`config.mk`:
```
export PLATFORM = asap7
export DESIGN_NAME = outer_in_widen32
export DESIGN_NICKNAME = d
export VERILOG_FILES = /design/src/rtl/outer_in_widen32_pkg.sv /design/src/rtl/bus_slot64.sv /design/src/rtl/outer_in_widen32.sv
export SDC_FILE = /design/constraint.sdc
export NUM_CORES = 1
export LEC_CHECK = 0
export CAP_MARGIN = 20
export CORE_ASPECT_RATIO = 1.1
export CORE_MARGIN = 1.2
export CORE_UTILIZATION = 50
export CORNER = BC
export CTS_BUF_LIST = BUFx8_ASAP7_75t_R BUFx16f_ASAP7_75t_R
export DETAILED_ROUTE_END_ITERATION = 10
export DONT_BUFFER_PORTS = 1
export PLACE_DENSITY_LB_ADDON = 0.1
export RECOVER_POWER = 100
export SLEW_MARGIN = 5
export SYNTH_ARGS = -nofsm -noshare
export SYNTH_HDL_FRONTEND = slang
export SYNTH_HIERARCHICAL = 1
export SYNTH_MINIMUM_KEEP_SIZE = 0
export SYNTH_SLANG_ARGS = --single-unit
```
`constraint.sdc`:
```
# times in ps, capacitances in fF
create_clock -name clk -period 720 [get_ports clk]
set_input_delay 144 -clock clk [delete_from_list [all_inputs] [get_ports clk]]
set_output_delay 144 -clock clk [all_outputs]
set_load 5 [all_outputs]
```
`src/rtl/outer_in_widen32_pkg.sv`:
```
// outer_in_widen32_pkg: shared widths, packer states and the saturating word-count helper
package outer_in_widen32_pkg;
  localparam int Outer_MaxWordLen = 15;
  typedef logic [Outer_MaxWordLen-1:0] wcnt_t;
  typedef enum logic {EMPTY, HAVE_LO} state_e;
  function automatic wcnt_t sat_inc(input wcnt_t v);
    return (&v) ? v : v + wcnt_t'(1);
  endfunction
endpackage

```
`src/rtl/bus_slot64.sv`:
```
// bus_slot64: single-entry output register for a 64-bit word with last flag and word count
module bus_slot64
  import outer_in_widen32_pkg::*;
(
  input  logic        clk,
  input  logic        rst_n,
  input  logic        load_i,
  input  logic [63:0] data_i,
  input  logic        last_i,
  input  wcnt_t       cnt_i,
  input  logic        canReceive_i,
  output logic        isReady_o,
  output logic        free_o,
  output logic [63:0] data_o,
  output logic        last_o,
  output wcnt_t       cnt_o
);
  logic        valid_q, valid_d;
  logic [63:0] data_q;
  logic        last_q;
  wcnt_t       cnt_q;
  assign valid_d   = load_i | (valid_q & ~canReceive_i);
  assign free_o    = ~valid_q | canReceive_i;
  assign isReady_o = valid_q;
  assign data_o    = data_q;
  assign last_o    = last_q;
  assign cnt_o     = cnt_q;
  // payload only changes on load, so it stays put while the consumer stalls
  always_ff @(posedge clk or negedge rst_n) begin
    if (!rst_n) begin
      valid_q <= 1'b0;
      data_q  <= '0;
      last_q  <= 1'b0;
      cnt_q   <= '0;
    end else begin
      valid_q <= valid_d;
      if (load_i) begin
        data_q <= data_i;
        last_q <= last_i;
        cnt_q  <= cnt_i;
      end
    end
  end
endmodule

```
`src/rtl/outer_in_widen32.sv`:
```
// outer_in_widen32: packs pairs of 32-bit halves into 64-bit words, padding odd-length messages
module outer_in_widen32
  import outer_in_widen32_pkg::*;
#(
  parameter bit          FIRST_LOW = 1'b1,
  parameter logic [31:0] PAD       = 32'h0
) (
  input  logic        clk,
  input  logic        rst,
  input  logic [31:0] in,
  input  logic        in_isReady,
  output logic        in_canReceive,
  input  logic        in_isLast,
  output logic [63:0] out,
  output logic        out_isReady,
  input  logic        out_canReceive,
  output logic        out_isLast,
  output wcnt_t       out_msgWords
);
  state_e      state_q, state_d;
  logic [31:0] held_q, held_d;
  wcnt_t       wcnt_q, wcnt_d;
  logic        xfer, first, load;
  logic [31:0] lo, hi;
  wcnt_t       cnt_nx;
  assign xfer   = in_isReady & in_canReceive;
  assign first  = state_q == EMPTY;
  assign lo     = first ? in : held_q;
  assign hi     = first ? PAD : in;
  assign load   = xfer & (~first | in_isLast);
  assign cnt_nx = sat_inc(wcnt_q);
  // a lone first half waits in held_q; a last half or a second half completes a word
  always_comb begin
    state_d = xfer ? ((first & ~in_isLast) ? HAVE_LO : EMPTY) : state_q;
    held_d  = (xfer & first & ~in_isLast) ? in : held_q;
    wcnt_d  = load ? (in_isLast ? '0 : cnt_nx) : wcnt_q;
  end
  // packer state, held half and per-message word counter
  always_ff @(posedge clk or negedge rst) begin
    if (!rst) begin
      state_q <= EMPTY;
      held_q  <= '0;
      wcnt_q  <= '0;
    end else begin
      state_q <= state_d;
      held_q  <= held_d;
      wcnt_q  <= wcnt_d;
    end
  end
  bus_slot64 u_slot (
    .clk          (clk),
    .rst_n        (rst),
    .load_i       (load),
    .data_i       (FIRST_LOW ? {hi, lo} : {lo, hi}),
    .last_i       (in_isLast),
    .cnt_i        (cnt_nx),
    .canReceive_i (out_canReceive),
    .isReady_o    (out_isReady),
    .free_o       (in_canReceive),
    .data_o       (out),
    .last_o       (out_isLast),
    .cnt_o        (out_msgWords)
  );
endmodule
```
==> metrics.log, run 1 <==
INFO  metric initial_drc_count = approximately 110
INFO  metric cp_data_required_time = 759 ps
INFO  metric grtUsageTotal = 8.31%
INFO  metric synth_top_area_cell = DFFASRHQNx1_ASAP7_75t_R
INFO  metric ff2ff_path_depth = 8
INFO  metric hold_buffers = 0
INFO  metric syn_area = about 94 µm²
INFO  metric violations_in_the_final_reports = max-capacitance violations, max-slew violations
INFO  metric cts_max_level = 4
INFO  metric setup_slack = 281 ps
INFO  metric final_layout_size_suffix_gt1_share = between 20 and 25%
INFO  metric synth.yosys.seq_area_share = between 50 and 60%
INFO  metric dp_cells = approximately 870
INFO  metric slew-limit-headroom = -35.0%
INFO  metric synth-seq-cells = ~130
INFO  metric critical_path_depth = 8
INFO  metric synthTopCellsByCount = 152 x AO21x1_ASAP7_75t_R, 129 x DFFASRHQNx1_ASAP7_75t_R, 114 x AND2x2_ASAP7_75t_R
INFO  metric floorplan.die_area = between 200 and 300 µm²
INFO  metric critical_path.cell_chain = OR2x2, NAND2x1, AO21x1, INVx1, INVx1, BUFx2, NAND2x1, OA21x2
INFO  metric m2_length = between 600 and 700 µm
INFO  metric cap_viol_max_count = 1
INFO  metric die_w = roughly 15 µm
INFO  metric detailroute.wirelength.m3 = roughly 800 µm
INFO  metric cpMaxStageDelayCell = BUFx2_ASAP7_75t_R
INFO  metric fp-row-count = 52
INFO  metric insertion_delay = a little under 60 ps
INFO  metric cp_slowest_stage_delay = 82 ps
INFO  metric grt_pass1_wl = between 2000 and 3000 µm
INFO  metric post_synth_main_area_contributors = DFFASRHQNx1_ASAP7_75t_R 52%, AO21x1_ASAP7_75t_R 14%, AND2x2_ASAP7_75t_R 11%, NOR2x1_ASAP7_75t_R 6.2%, INVx1_ASAP7_75t_R 4.0%
INFO  metric detailroute.via_count = 5894
INFO  metric first_pass_iters = 3
INFO  metric max_slew.worst_pin.slew = 432 ps
INFO  metric postRouteWirelength = 1710 µm
INFO  metric number_of_warnings_issued_by_yosys = 33
INFO  metric status = finished with violations
INFO  metric syn_inst_count = around 680
INFO  metric placedInstanceArea = ~100 µm²
INFO  metric timing_worst_setup_path_type = in2reg
INFO  metric rsz0062_at_grt = false
INFO  metric cts_inserted_buffers = 17
INFO  metric power.density = roughly 9000 nW/µm²
INFO  metric worstSetupStartpointType = input pin
INFO  metric design.portCount = approximately 120
INFO  metric preCtsSetupSlack = 308 ps
INFO  metric ant_nets = 0
INFO  metric arrival = about 480 ps
INFO  metric grt_busiest_layer = M2
INFO  metric top_cell_type_s_share_of_synthesized_area = about half
INFO  metric vdd_drop_max = 0.00271 V
INFO  metric drc_errors = 0
INFO  metric post-cts-setup-buffer-count = 0
INFO  metric critical-path-top-delay-family = buffers and inverters
INFO  metric finalSetupViolCount = 0
INFO  metric drv_slew = 66
INFO  metric synth_top_flop_cell = DFFASRHQNx1_ASAP7_75t_R
INFO  metric gp_congestion = between 0.5 and 0.6
INFO  metric cp_capture_type = register
INFO  metric cts_root_buf = BUFx8_ASAP7_75t_R
INFO  metric cts_resized = 0
INFO  metric grt-ovfl-total = 0
INFO  metric timing.hold.worst.class = reg2reg
INFO  metric cell_depth_of_the_worst_min_delay_path = 2
INFO  metric finish.net_count = a little over 800
INFO  metric starting_utilization_of_the_core_area = approximately 52%
INFO  metric post-route-period-util = just over 60%
INFO  metric final-instance-count-excl-fill = 897
INFO  metric tritoncts_num_sinks = roughly 130
INFO  metric clkSlewWorstSetupHoldPaths = 9 ps
INFO  metric m4WireLength = 181 µm
INFO  metric yosysMostFrequentCell = AO21x1_ASAP7_75t_R
INFO  metric design_area = between 100 and 150 µm²
INFO  metric synth.lib_cells_used.distinct = 29
INFO  metric grtUsagem3 = approximately 16%
INFO  metric globalRoutem4Util = under 10%
INFO  metric clock_skew = 4.82 ps
INFO  metric leakage = roughly 0.05 µW
INFO  metric timing.final.crit_period = 439 ps
INFO  metric finalHoldViolations = 0
INFO  metric final.setup.tns = 0 ps
INFO  metric synth-async-reset-ratio = 100%
INFO  metric port_buffers = 0
INFO  metric dp.final_hpwl = about 1100 µm
INFO  metric synth.avg_cell_area = approximately 0.14 µm²
INFO  metric maximum_number_of_pins_on_one_net_before_global_route_repair = 130
INFO  metric cts_tree = done
INFO  metric worst-r2r-setup-slack = roughly 320 ps
INFO  metric antenna-diode-count = 0
INFO  metric grt_pass1_vias = around 5600
INFO  metric achievable-frequency = 2280 MHz
INFO  metric crit_fanout = between 40 and 50
INFO  metric coreArea = ~180 µm²
INFO  metric post-layout-total-power = 947 µW
INFO  metric ctsLongestPathBuffers = 2
INFO  metric m2_usage = a little under a fifth
INFO  metric via_cell_ratio = between 6 and 7
INFO  metric area_added_between_synthesis_and_finish = 12.2%
INFO  metric routed_wire_length_per_instance = 1.91 µm
INFO  metric chipHeight = roughly 17 µm
INFO  metric crit_buf_inv = 3
==> flip-flops by register name, summed over array words and instances, names as in the netlist <==
signal and cells:
held_q 32, state_q 1, u_slot/cnt_o 15, u_slot/data_o 64, u_slot/isReady_o 1, u_slot/last_o 1, wcnt_q 15
==> area by class of cell <==
type                    instances  area [µm²]
multi-input cells             413        37.4
flip-flops and latches        129        48.9
inverters                      88        3.85
clock inverters                11       0.787
fillers                       996        77.0
clock buffers                  20        5.83
tie cells                     129        5.64
repair buffers                  3       0.233
well taps                     104        3.03
==> per-layer routing <==
layer / vias to the layer above / share of wire, %
M4: 85 / 11
M7: - / 0
M2: 3263 / 38
M1: 2207 / -
M3: 339 / 47
M5: 0 / 4.6
M6: 0 / 0
==> where the power goes <==
group          total (µW)  internal, µW  switching, µW
sequential            326           293           33.6
clock                 364           237            127
combinational         257          96.0            161
total                 947           625            322
==> worst paths after layout <==
kind,startpoint,to
min reg2reg,u_slot/data_o[57]$_DFFE_PN0P_,u_slot/data_o[57]$_DFFE_PN0P_
max in group asynchronous,rst,u_slot/data_o[54]$_DFFE_PN0P_
min,u_slot/data_o[57]$_DFFE_PN0P_,u_slot/data_o[57]$_DFFE_PN0P_
max reg2reg,u_slot/isReady_o$_DFF_PN0_,u_slot/data_o[57]$_DFFE_PN0P_
max,out_canReceive,u_slot/data_o[57]$_DFFE_PN0P_
min in group asynchronous,rst,u_slot/data_o[40]$_DFFE_PN0P_
==> worst min-delay path, stage by stage (launching register included) <==
cell                     delay (ps)
DFFASRHQNx1_ASAP7_75t_R          41
NAND2x1_ASAP7_75t_R               7
OA21x2_ASAP7_75t_R               12
==> cell families after synthesis <==
| group | count (synthesis) | share of synthesized area [%] |
|---|---|---|
| AOI/OAI and AO/OA | 190 | 18.6 |
| xor gates and xnor gates | 1 | 0.170 |
| buffers and inverters | 132 | 8.31 |
| DFF | 129 | 51.9 |
| other | 2 | 0.0928 |
| and+or+nand+nor | 222 | 20.9 |
==> metrics by stage <==
| step | hold WS, ps | util (%) |
|---|---|---|
| after detailed placement | 48.6 | 54.3 |
| after CTS | 48.8 | 57.9 |
| after global placement | 47.9 | 54.3 |
| final | 48.7 | 57.8 |
| after global routing | 51.1 | 57.8 |
| after floorplan | 45.4 | - |
==> cell usage in the layout, fill, tap and decap left out, types with 4 or more instances in the layout <==
cell                     Yosys  routed
AO21x2_ASAP7_75t_R           6       6
BUFx8_ASAP7_75t_R            0       4
DFFASRHQNx1_ASAP7_75t_R    129     129
AO21x1_ASAP7_75t_R         152     152
AND2x2_ASAP7_75t_R         114     114
TIEHIx1_ASAP7_75t_R          2     129
INVx1_ASAP7_75t_R           87      90
OAI21x1_ASAP7_75t_R         11      11
OR4x1_ASAP7_75t_R            5       5
OR3x1_ASAP7_75t_R            4       4
OR2x2_ASAP7_75t_R            9       9
NAND2x1_ASAP7_75t_R         13      13
OA21x2_ASAP7_75t_R          16      16
BUFx16f_ASAP7_75t_R          0      16
NOR2x1_ASAP7_75t_R          67      67
No activity file was read; power rests on OpenSTA's default activity.
==> run 2: changes to the inputs <==
Clock period 720 ps to 440 ps, I/O delays scaled along.
==> metrics.log, run 2 (same netlist as run 1, synthesis figures left out) <==
INFO  metric net_switching_component_of_the_power = 527 µW (+64%)
INFO  metric rsz0062_at_grt = false
INFO  metric floorplan.die_area = 260 µm² (unchanged)
INFO  metric port_buffers = 0 (unchanged)
INFO  metric sequentialPowerShare = 34.8% (+0.3 points)
INFO  metric comb_power_share = 27.0% (about the same)
INFO  metric ant_nets = 0 (unchanged)
INFO  metric final_layout_size_suffix_gt1_share = 23.1% (+0.039 points)
INFO  metric finalHoldViolations = 0 (unchanged)
INFO  metric arrival = 349 ps (-129 ps)
INFO  metric grt_pass1_wl = 2790 µm (-1.2%)
INFO  metric ctsLongestPathBuffers = 2 (unchanged)
INFO  metric power_report.internal_total = 1010 µW (+62%)
INFO  metric detailroute.wirelength.m3 = 823 µm (+2.1%)
INFO  metric gp_congestion = 0.535 (-1.9%)
INFO  metric first_pass_iters = 3 (unchanged)
INFO  metric num-fill-cells = 983 (-1.3%)
INFO  metric finalSetupViolCount = 0 (unchanged)
INFO  metric clkSlewWorstSetupHoldPaths = 9 ps (about the same)
INFO  metric final.setup.tns = 0 ps (unchanged)
INFO  metric m4WireLength = 169 µm (-6.6%)
INFO  metric max_slew.worst_pin.slew = 264 ps (-168 ps)
INFO  metric cts_inserted_buffers = 17 (unchanged)
INFO  metric area_added_between_synthesis_and_finish = 12.2% (about the same)
INFO  metric grtUsageTotal = 8.29% (-0.019 points)
INFO  metric detailroute.via_count = 5941 (+0.80%)
INFO  metric antenna-diode-count = 0 (unchanged)
INFO  metric maximum_number_of_pins_on_one_net_before_global_route_repair = 130 (unchanged)
INFO  metric post-route-period-util = between 60 and 70%
INFO  metric grt-ovfl-total = 0 (unchanged)
INFO  metric coreArea = 183 µm² (unchanged)
INFO  metric finish.net_count = 821 (+0.37%)
INFO  metric achievable-frequency = roughly 3300 MHz
INFO  metric most-common-layout-cells = 152 x AO21x1_ASAP7_75t_R, 129 x DFFASRHQNx1_ASAP7_75t_R, 129 x TIEHIx1_ASAP7_75t_R
INFO  metric tritoncts_num_sinks = 129 (unchanged)
INFO  metric power.density = 14500 nW/µm² (+62%)
INFO  metric drc_errors = 0 (unchanged)
INFO  metric clock_skew = 4.57 ps (-0.251 ps)
INFO  metric drv_slew = 0 (-100%)
INFO  metric via_cell_ratio = 6.60 (+0.46%)
INFO  metric power.share.clock = 38.2% (-0.2 points)
INFO  metric leakage = 0.0502 µW (about the same)
INFO  metric slew-limit-headroom = 17.4% (+52 points)
INFO  metric cts_resized = 0 (unchanged)
INFO  metric timing_worst_setup_path_type = reg2reg
INFO  metric postRouteWirelength = 1740 µm (+1.5%)
INFO  metric fp-row-count = 52 (unchanged)
INFO  metric vdd_drop_max = 0.00367 V (+36%)
INFO  metric status = complete, no violations
INFO  metric design.portCount = 119 (unchanged)
INFO  metric starting_utilization_of_the_core_area = 51.6% (unchanged)
INFO  metric initial_drc_count = 122 (+7.0%)
INFO  metric post-cts-setup-buffer-count = 0 (unchanged)
INFO  metric m2_length = 655 µm (+1.6%)
INFO  metric sw_frac_of_total = 34.3% (+0.33 points)
INFO  metric chipHeight = 16.8 µm (unchanged)
INFO  metric largest_register_ff_count = 64 (unchanged)
INFO  metric hold_ws = 14.7 ps (-34.0 ps)
INFO  metric grt_pass1_vias = 5367 (-3.9%)
INFO  metric cp_data_required_time = 482 ps (-277 ps)
INFO  metric timing.hold.worst.class = in2async
INFO  metric crit_fanout = 37 (-24%)
INFO  metric cts_tree = done
INFO  metric post-layout-total-power = 1540 µW (+62%)
INFO  metric die_w = 15.5 µm (unchanged)
INFO  metric routed_wire_length_per_instance = 1.93 µm (+1.1%)
INFO  metric cts_root_buf = BUFx8_ASAP7_75t_R
INFO  metric cap_viol_max_count = 0 (-1)
INFO  metric dp.final_hpwl = 1150 µm (+1.9%)
INFO  metric layout.cells.most_common = AO21x1_ASAP7_75t_R
INFO  metric worstSetupStartpointType = register
INFO  metric insertion_delay = 58 ps (about the same)
INFO  metric hold_buffers = 0 (unchanged)
INFO  metric cts_max_level = 4 (unchanged)
INFO  metric cp_capture_type = register
INFO  metric timing.final.crit_period = around 300 ps
[run 2: path summary, 6_finish.rpt]
path	from	to	slack (ps)	depth (start not counted)
worst max-delay path	u_slot/isReady_o$_DFF_PN0_	u_slot/data_o[57]$_DFFE_PN0P_	133	8
worst min-delay path	rst	u_slot/data_o[40]$_DFFE_PN0P_	15	0
worst max register to register	u_slot/isReady_o$_DFF_PN0_	u_slot/data_o[57]$_DFFE_PN0P_	133	8
worst min register to register	u_slot/data_o[57]$_DFFE_PN0P_	u_slot/data_o[57]$_DFFE_PN0P_	48	2
max in group asynchronous	rst	wcnt_q[13]$_DFFE_PN0P_	371	0
min in group clk	in[26]	held_q[26]$_DFFE_PN0P_	31	1
[run 2: critical path, cell delays in order (launching register included)]
cell and delay (ps):
DFFASRHQNx1_ASAP7_75t_R 42, OR2x2_ASAP7_75t_R 28, NAND2x1_ASAP7_75t_R 16, AO21x1_ASAP7_75t_R 22, INVx2_ASAP7_75t_R 7, INVx1_ASAP7_75t_R 62, BUFx2_ASAP7_75t_R 57, NAND2x1_ASAP7_75t_R 19
OA21x2_ASAP7_75t_R 17
[run 2: power by group through the flow]
stage,Sequential (µW),Combinational [µW],Clock (µW)
after floorplan,532,402,0
after global placement,541,412,0
after detailed placement,542,415,0
after CTS,536,417,593
after global routing,540,436,608
final,535,415,587
[run 2: metal layers]
layer  track usage [%]  share of wire [%]  vias to the layer above
M4                3.50                9.7                       91
M7                   0                  0                        -
M2                18.1                 38                     3318
M5                3.13                5.2                        0
M6                   0                  0                        0
M3                16.2                 47                      319
M1                   -                  -                     2213
[run 2: cell type report]
type                            instances  area [µm²]  area share, %
Inverter                               88        3.86           3.65
Clock inverter                         12       0.831          0.786
Multi-Input combinational cell        413        37.3           35.3
Clock buffer                           19        5.66           5.35
Tap cell                              104        3.03           2.87
Timing Repair Buffer                    6       0.467          0.441
Tie cell                              129        5.64           5.34
Sequential cell                       129        48.9           46.3
[run 2: per-stage QoR]
stage	cell area, µm²	instances	worst slack [ps]	util [%]
after floorplan	99.8	803	174	-
after global placement	99.4	869	147	54.4
after detailed placement	99.4	869	146	54.4
after CTS	106	900	174	58.0
after global routing	106	900	121	57.9
final	106	900	133	57.9
==> run 3: changes to the inputs <==
Settings changed: ABC_AREA set to 1.
Clock period 440 ps to 258 ps, I/O delays scaled along.
==> metrics.log, run 3 <==
INFO  metric final.setup.tns = 0 ps (unchanged)
INFO  metric post_synth_main_area_contributors = DFFASRHQNx1_ASAP7_75t_R 50%, OAI21x1_ASAP7_75t_R 12%, NAND2x1_ASAP7_75t_R 9.1%, NOR2x1_ASAP7_75t_R 7.3%, AO21x1_ASAP7_75t_R 5.9%
INFO  metric drc_errors = 0 (unchanged)
INFO  metric timing_worst_setup_path_type = reg2reg
INFO  metric comb_power_share = 26.4% (-0.6 points)
INFO  metric achievable-frequency = 4220 MHz (+29%)
INFO  metric synth.yosys.seq_area_share = 50.0% (-1.9 points)
INFO  metric preCtsSetupSlack = 38.2 ps (-108 ps)
INFO  metric syn_inst_count = 703 (+4.0%)
INFO  metric design.portCount = 119 (unchanged)
INFO  metric syn_area = 97.9 µm² (+3.9%)
INFO  metric largest_register_ff_count = 64 (unchanged)
INFO  metric area_added_between_synthesis_and_finish = 17.1%
INFO  metric worstSetupStartpointType = register
INFO  metric rsz0062_at_grt = false
INFO  metric tritoncts_num_sinks = 129 (unchanged)
INFO  metric antenna-diode-count = 0 (unchanged)
INFO  metric net_switching_component_of_the_power = 1020 µW (+94%)
INFO  metric critical-path-top-delay-family = simple AND/OR/NAND/NOR gates
INFO  metric finalHoldViolations = 0 (unchanged)
INFO  metric power.density = 24300 nW/µm² (+67%)
INFO  metric ant_nets = 0 (unchanged)
INFO  metric synth_top_area_cell = DFFASRHQNx1_ASAP7_75t_R
INFO  metric post-route-period-util = 91.9% (+22 points)
INFO  metric initial_drc_count = 142 (+16%)
INFO  metric ff2ff_path_depth = 6 (-2)
INFO  metric post-layout-total-power = 2780 µW (+81%)
INFO  metric starting_utilization_of_the_core_area = 51.5% (-0.077 points)
INFO  metric status = finished with violations
INFO  metric most-common-layout-cells = 129 x DFFASRHQNx1_ASAP7_75t_R, 129 x TIEHIx1_ASAP7_75t_R, 113 x INVx1_ASAP7_75t_R
INFO  metric violations_in_the_final_reports = max-capacitance violations, max-slew violations
INFO  metric max_slew.worst_pin.slew = 480 ps (+216 ps)
INFO  metric cpMaxStageDelayCell = NOR2x1_ASAP7_75t_R
INFO  metric post-cts-setup-buffer-count = 0 (unchanged)
INFO  metric clock_skew = 4.66 ps (+0.0928 ps)
INFO  metric critical_path.cell_chain = OR2x2, NAND2x1, NOR2x1, BUFx3, NOR2x1, AO21x1
INFO  metric arrival = 279 ps (-70 ps)
INFO  metric slew-limit-headroom = -50.1% (-67 points)
INFO  metric cts_root_buf = BUFx8_ASAP7_75t_R
INFO  metric timing.final.crit_period = 237 ps (-69.9 ps)
INFO  metric fp-row-count = 53 (+1.9%)
INFO  metric cp_capture_type = register
INFO  metric ctsLongestPathBuffers = 2 (unchanged)
INFO  metric critical_path_depth = 6 (-2)
INFO  metric sw_frac_of_total = 36.8% (+2.6 points)
INFO  metric yosysMostFrequentCell = DFFASRHQNx1_ASAP7_75t_R
INFO  metric synth_top_flop_cell = DFFASRHQNx1_ASAP7_75t_R
INFO  metric grt_pass1_wl = 3010 µm (+7.7%)
INFO  metric routed_wire_length_per_instance = 1.85 µm (-4.0%)
INFO  metric power.share.clock = 38.2% (about the same)
INFO  metric synth.avg_cell_area = 0.139 µm² (-0.11%)
INFO  metric number_of_warnings_issued_by_yosys = 33 (unchanged)
INFO  metric cts_max_level = 4 (unchanged)
INFO  metric insertion_delay = 59 ps (about the same)
INFO  metric leakage = 0.0524 µW (+4.4%)
INFO  metric grtUsageTotal = 8.66% (+0.36 points)
INFO  metric first_pass_iters = 5 (+2)
INFO  metric grt_pass1_vias = 6084 (+13%)
INFO  metric finalSetupViolCount = 0 (unchanged)
INFO  metric crit_fanout = 16 (-57%)
INFO  metric cap_viol_max_count = 1 (+1)
INFO  metric setup_slack = 20.8 ps (-112 ps)
INFO  metric chipHeight = 17.1 µm (+1.6%)
INFO  metric synth-async-reset-ratio = 100% (unchanged)
INFO  metric coreArea = 190 µm² (+4.0%)
INFO  metric detailroute.via_count = 6206 (+4.5%)
INFO  metric synth-seq-cells = 129 (unchanged)
INFO  metric clkSlewWorstSetupHoldPaths = 10 ps (about the same)
INFO  metric cts_tree = done
INFO  metric top_cell_type_s_share_of_synthesized_area = 50.0% (-1.9 points)
INFO  metric cts_inserted_buffers = 17 (unchanged)
INFO  metric via_cell_ratio = 6.31 (-4.5%)
INFO  metric cp_slowest_stage_delay = 50 ps (-12 ps)
INFO  metric floorplan.die_area = 269 µm² (+3.3%)
INFO  metric dp.final_hpwl = 1290 µm (+13%)
INFO  metric synth.lib_cells_used.distinct = 22 (-24%)
INFO  metric synthTopCellsByCount = 129 x DFFASRHQNx1_ASAP7_75t_R, 113 x INVx1_ASAP7_75t_R, 102 x NAND2x1_ASAP7_75t_R
INFO  metric grt-ovfl-total = 0 (unchanged)
INFO  metric drv_slew = 130 (+130)
INFO  metric final_layout_size_suffix_gt1_share = 16.4% (-6.7 points)
INFO  metric die_w = 15.7 µm (+1.6%)
INFO  metric finish.net_count = 902 (+9.9%)
INFO  metric maximum_number_of_pins_on_one_net_before_global_route_repair = 130 (unchanged)
INFO  metric gp_congestion = 0.547 (+2.1%)
INFO  metric cell_depth_of_the_worst_min_delay_path = 3
INFO  metric power_report.internal_total = 1760 µW (+74%)
INFO  metric port_buffers = 0 (unchanged)
INFO  metric postRouteWirelength = 1830 µm (+5.0%)
INFO  metric timing.hold.worst.class = in2reg
INFO  metric sequentialPowerShare = 35.4% (+0.6 points)
INFO  metric crit_top_cell = NOR2x1_ASAP7_75t_R
INFO  metric crit_buf_inv = 1 (-2)
INFO  metric cp_data_required_time = 300 ps (-183 ps)
INFO  metric vdd_drop_max = 0.00753 V (+110%)
==> run 3: cell count changes after synthesis, sizes merged, moves of 4 or more <==
cell,previous run,this run
NAND3,0,4
NAND2,13,104
OR4,6,1
INV,88,114
OA21,16,5
AND2,114,40
OAI21,11,98
OR3,6,0
AO21,158,66
NOR2,68,84
AOI21,2,9
BUF,44,37
==> run 3: cells by family (layout without fill, tap and decap cells) <==
logic type / after synthesis / in the layout / share of synthesized area [%]
AO/OA/AOI/OAI: 179 / 179 / 19.3
buffers and inverters: 151 / 199 / 8.46
flip-flops: 129 / 129 / 50.0
other: 2 / 129 / 0.0894
AND/OR/NAND/NOR: 242 / 242 / 22.2
==> run 3: layout make-up <==
cell class,count,area (µm²)
clock inverter,11,0.948
timing repair buffer,53,4.42
multi-input combinational,421,40.6
fill,1047,75.5
tap,106,3.09
sequential,129,48.9
inverter,114,5.00
tie,129,5.64
clock buffer,21,6.01
==> run 3: worst register-to-register path, delay by kind of cell (launching register included) <==
family | cells | stage delay (ps)
compound gates | 1 | 13
buf+inv | 1 | 50
flops | 1 | 47
simple gates | 4 | 110
==> run 3: worst paths after layout <==
| check | from | to | slack, ps |
|---|---|---|---|
| setup reg to reg | u_slot/isReady_o$_DFF_PN0_ | held_q[6]$_DFFE_PN0P_ | 21 |
| hold reg to reg | u_slot/data_o[31]$_DFFE_PN0P_ | u_slot/data_o[31]$_DFFE_PN0P_ | 38 |
| max in group asynchronous | rst | u_slot/data_o[28]$_DFFE_PN0P_ | 65 |
| hold / removal | in[26] | u_slot/data_o[58]$_DFFE_PN0P_ | 5 |
| setup / recovery | u_slot/isReady_o$_DFF_PN0_ | held_q[6]$_DFFE_PN0P_ | 21 |
| min in group asynchronous | rst | u_slot/cnt_o[8]$_DFFE_PN0P_ | 68 |
==> run 3: repair_timing <==
item | CTS | global route
hold buffers | 36 | 0
setup endpoints to repair | 0 | 0
endpoints found under the hold margin | 163 | 0
==> run 3: layer usage <==
metal  global-route usage [%]  vias up  wire length [µm]
M7                          0        -                 0
M6                          0        0                 0
M1                          -     2348                 -
M3                       18.2      326               929
M4                       3.36       81               162
M5                       2.32        0                64
M2                       18.4     3451               669
==> run 3: metrics by stage <==
stage | hold slack (ps) | utilization [%] | std cells | area [µm²]
finish | 4.66 | 60.3 | 984 | 115
global route | 2.64 | 60.3 | 984 | 115
CTS | 2.26 | 60.5 | 984 | 115
detailed placement | 38.0 | 55.4 | 916 | 105
global placement | 37.9 | 55.4 | 916 | 105
floorplan | 34.7 | - | 830 | 103
==> run 3: power by group through the flow <==
stage	Clock [µW]	Combinational, µW	Sequential [µW]
floorplan	0	674	974
global placement	0	705	990
detailed placement	0	714	995
CTS	1070	744	986
global route	1100	772	997
finish	1060	733	985
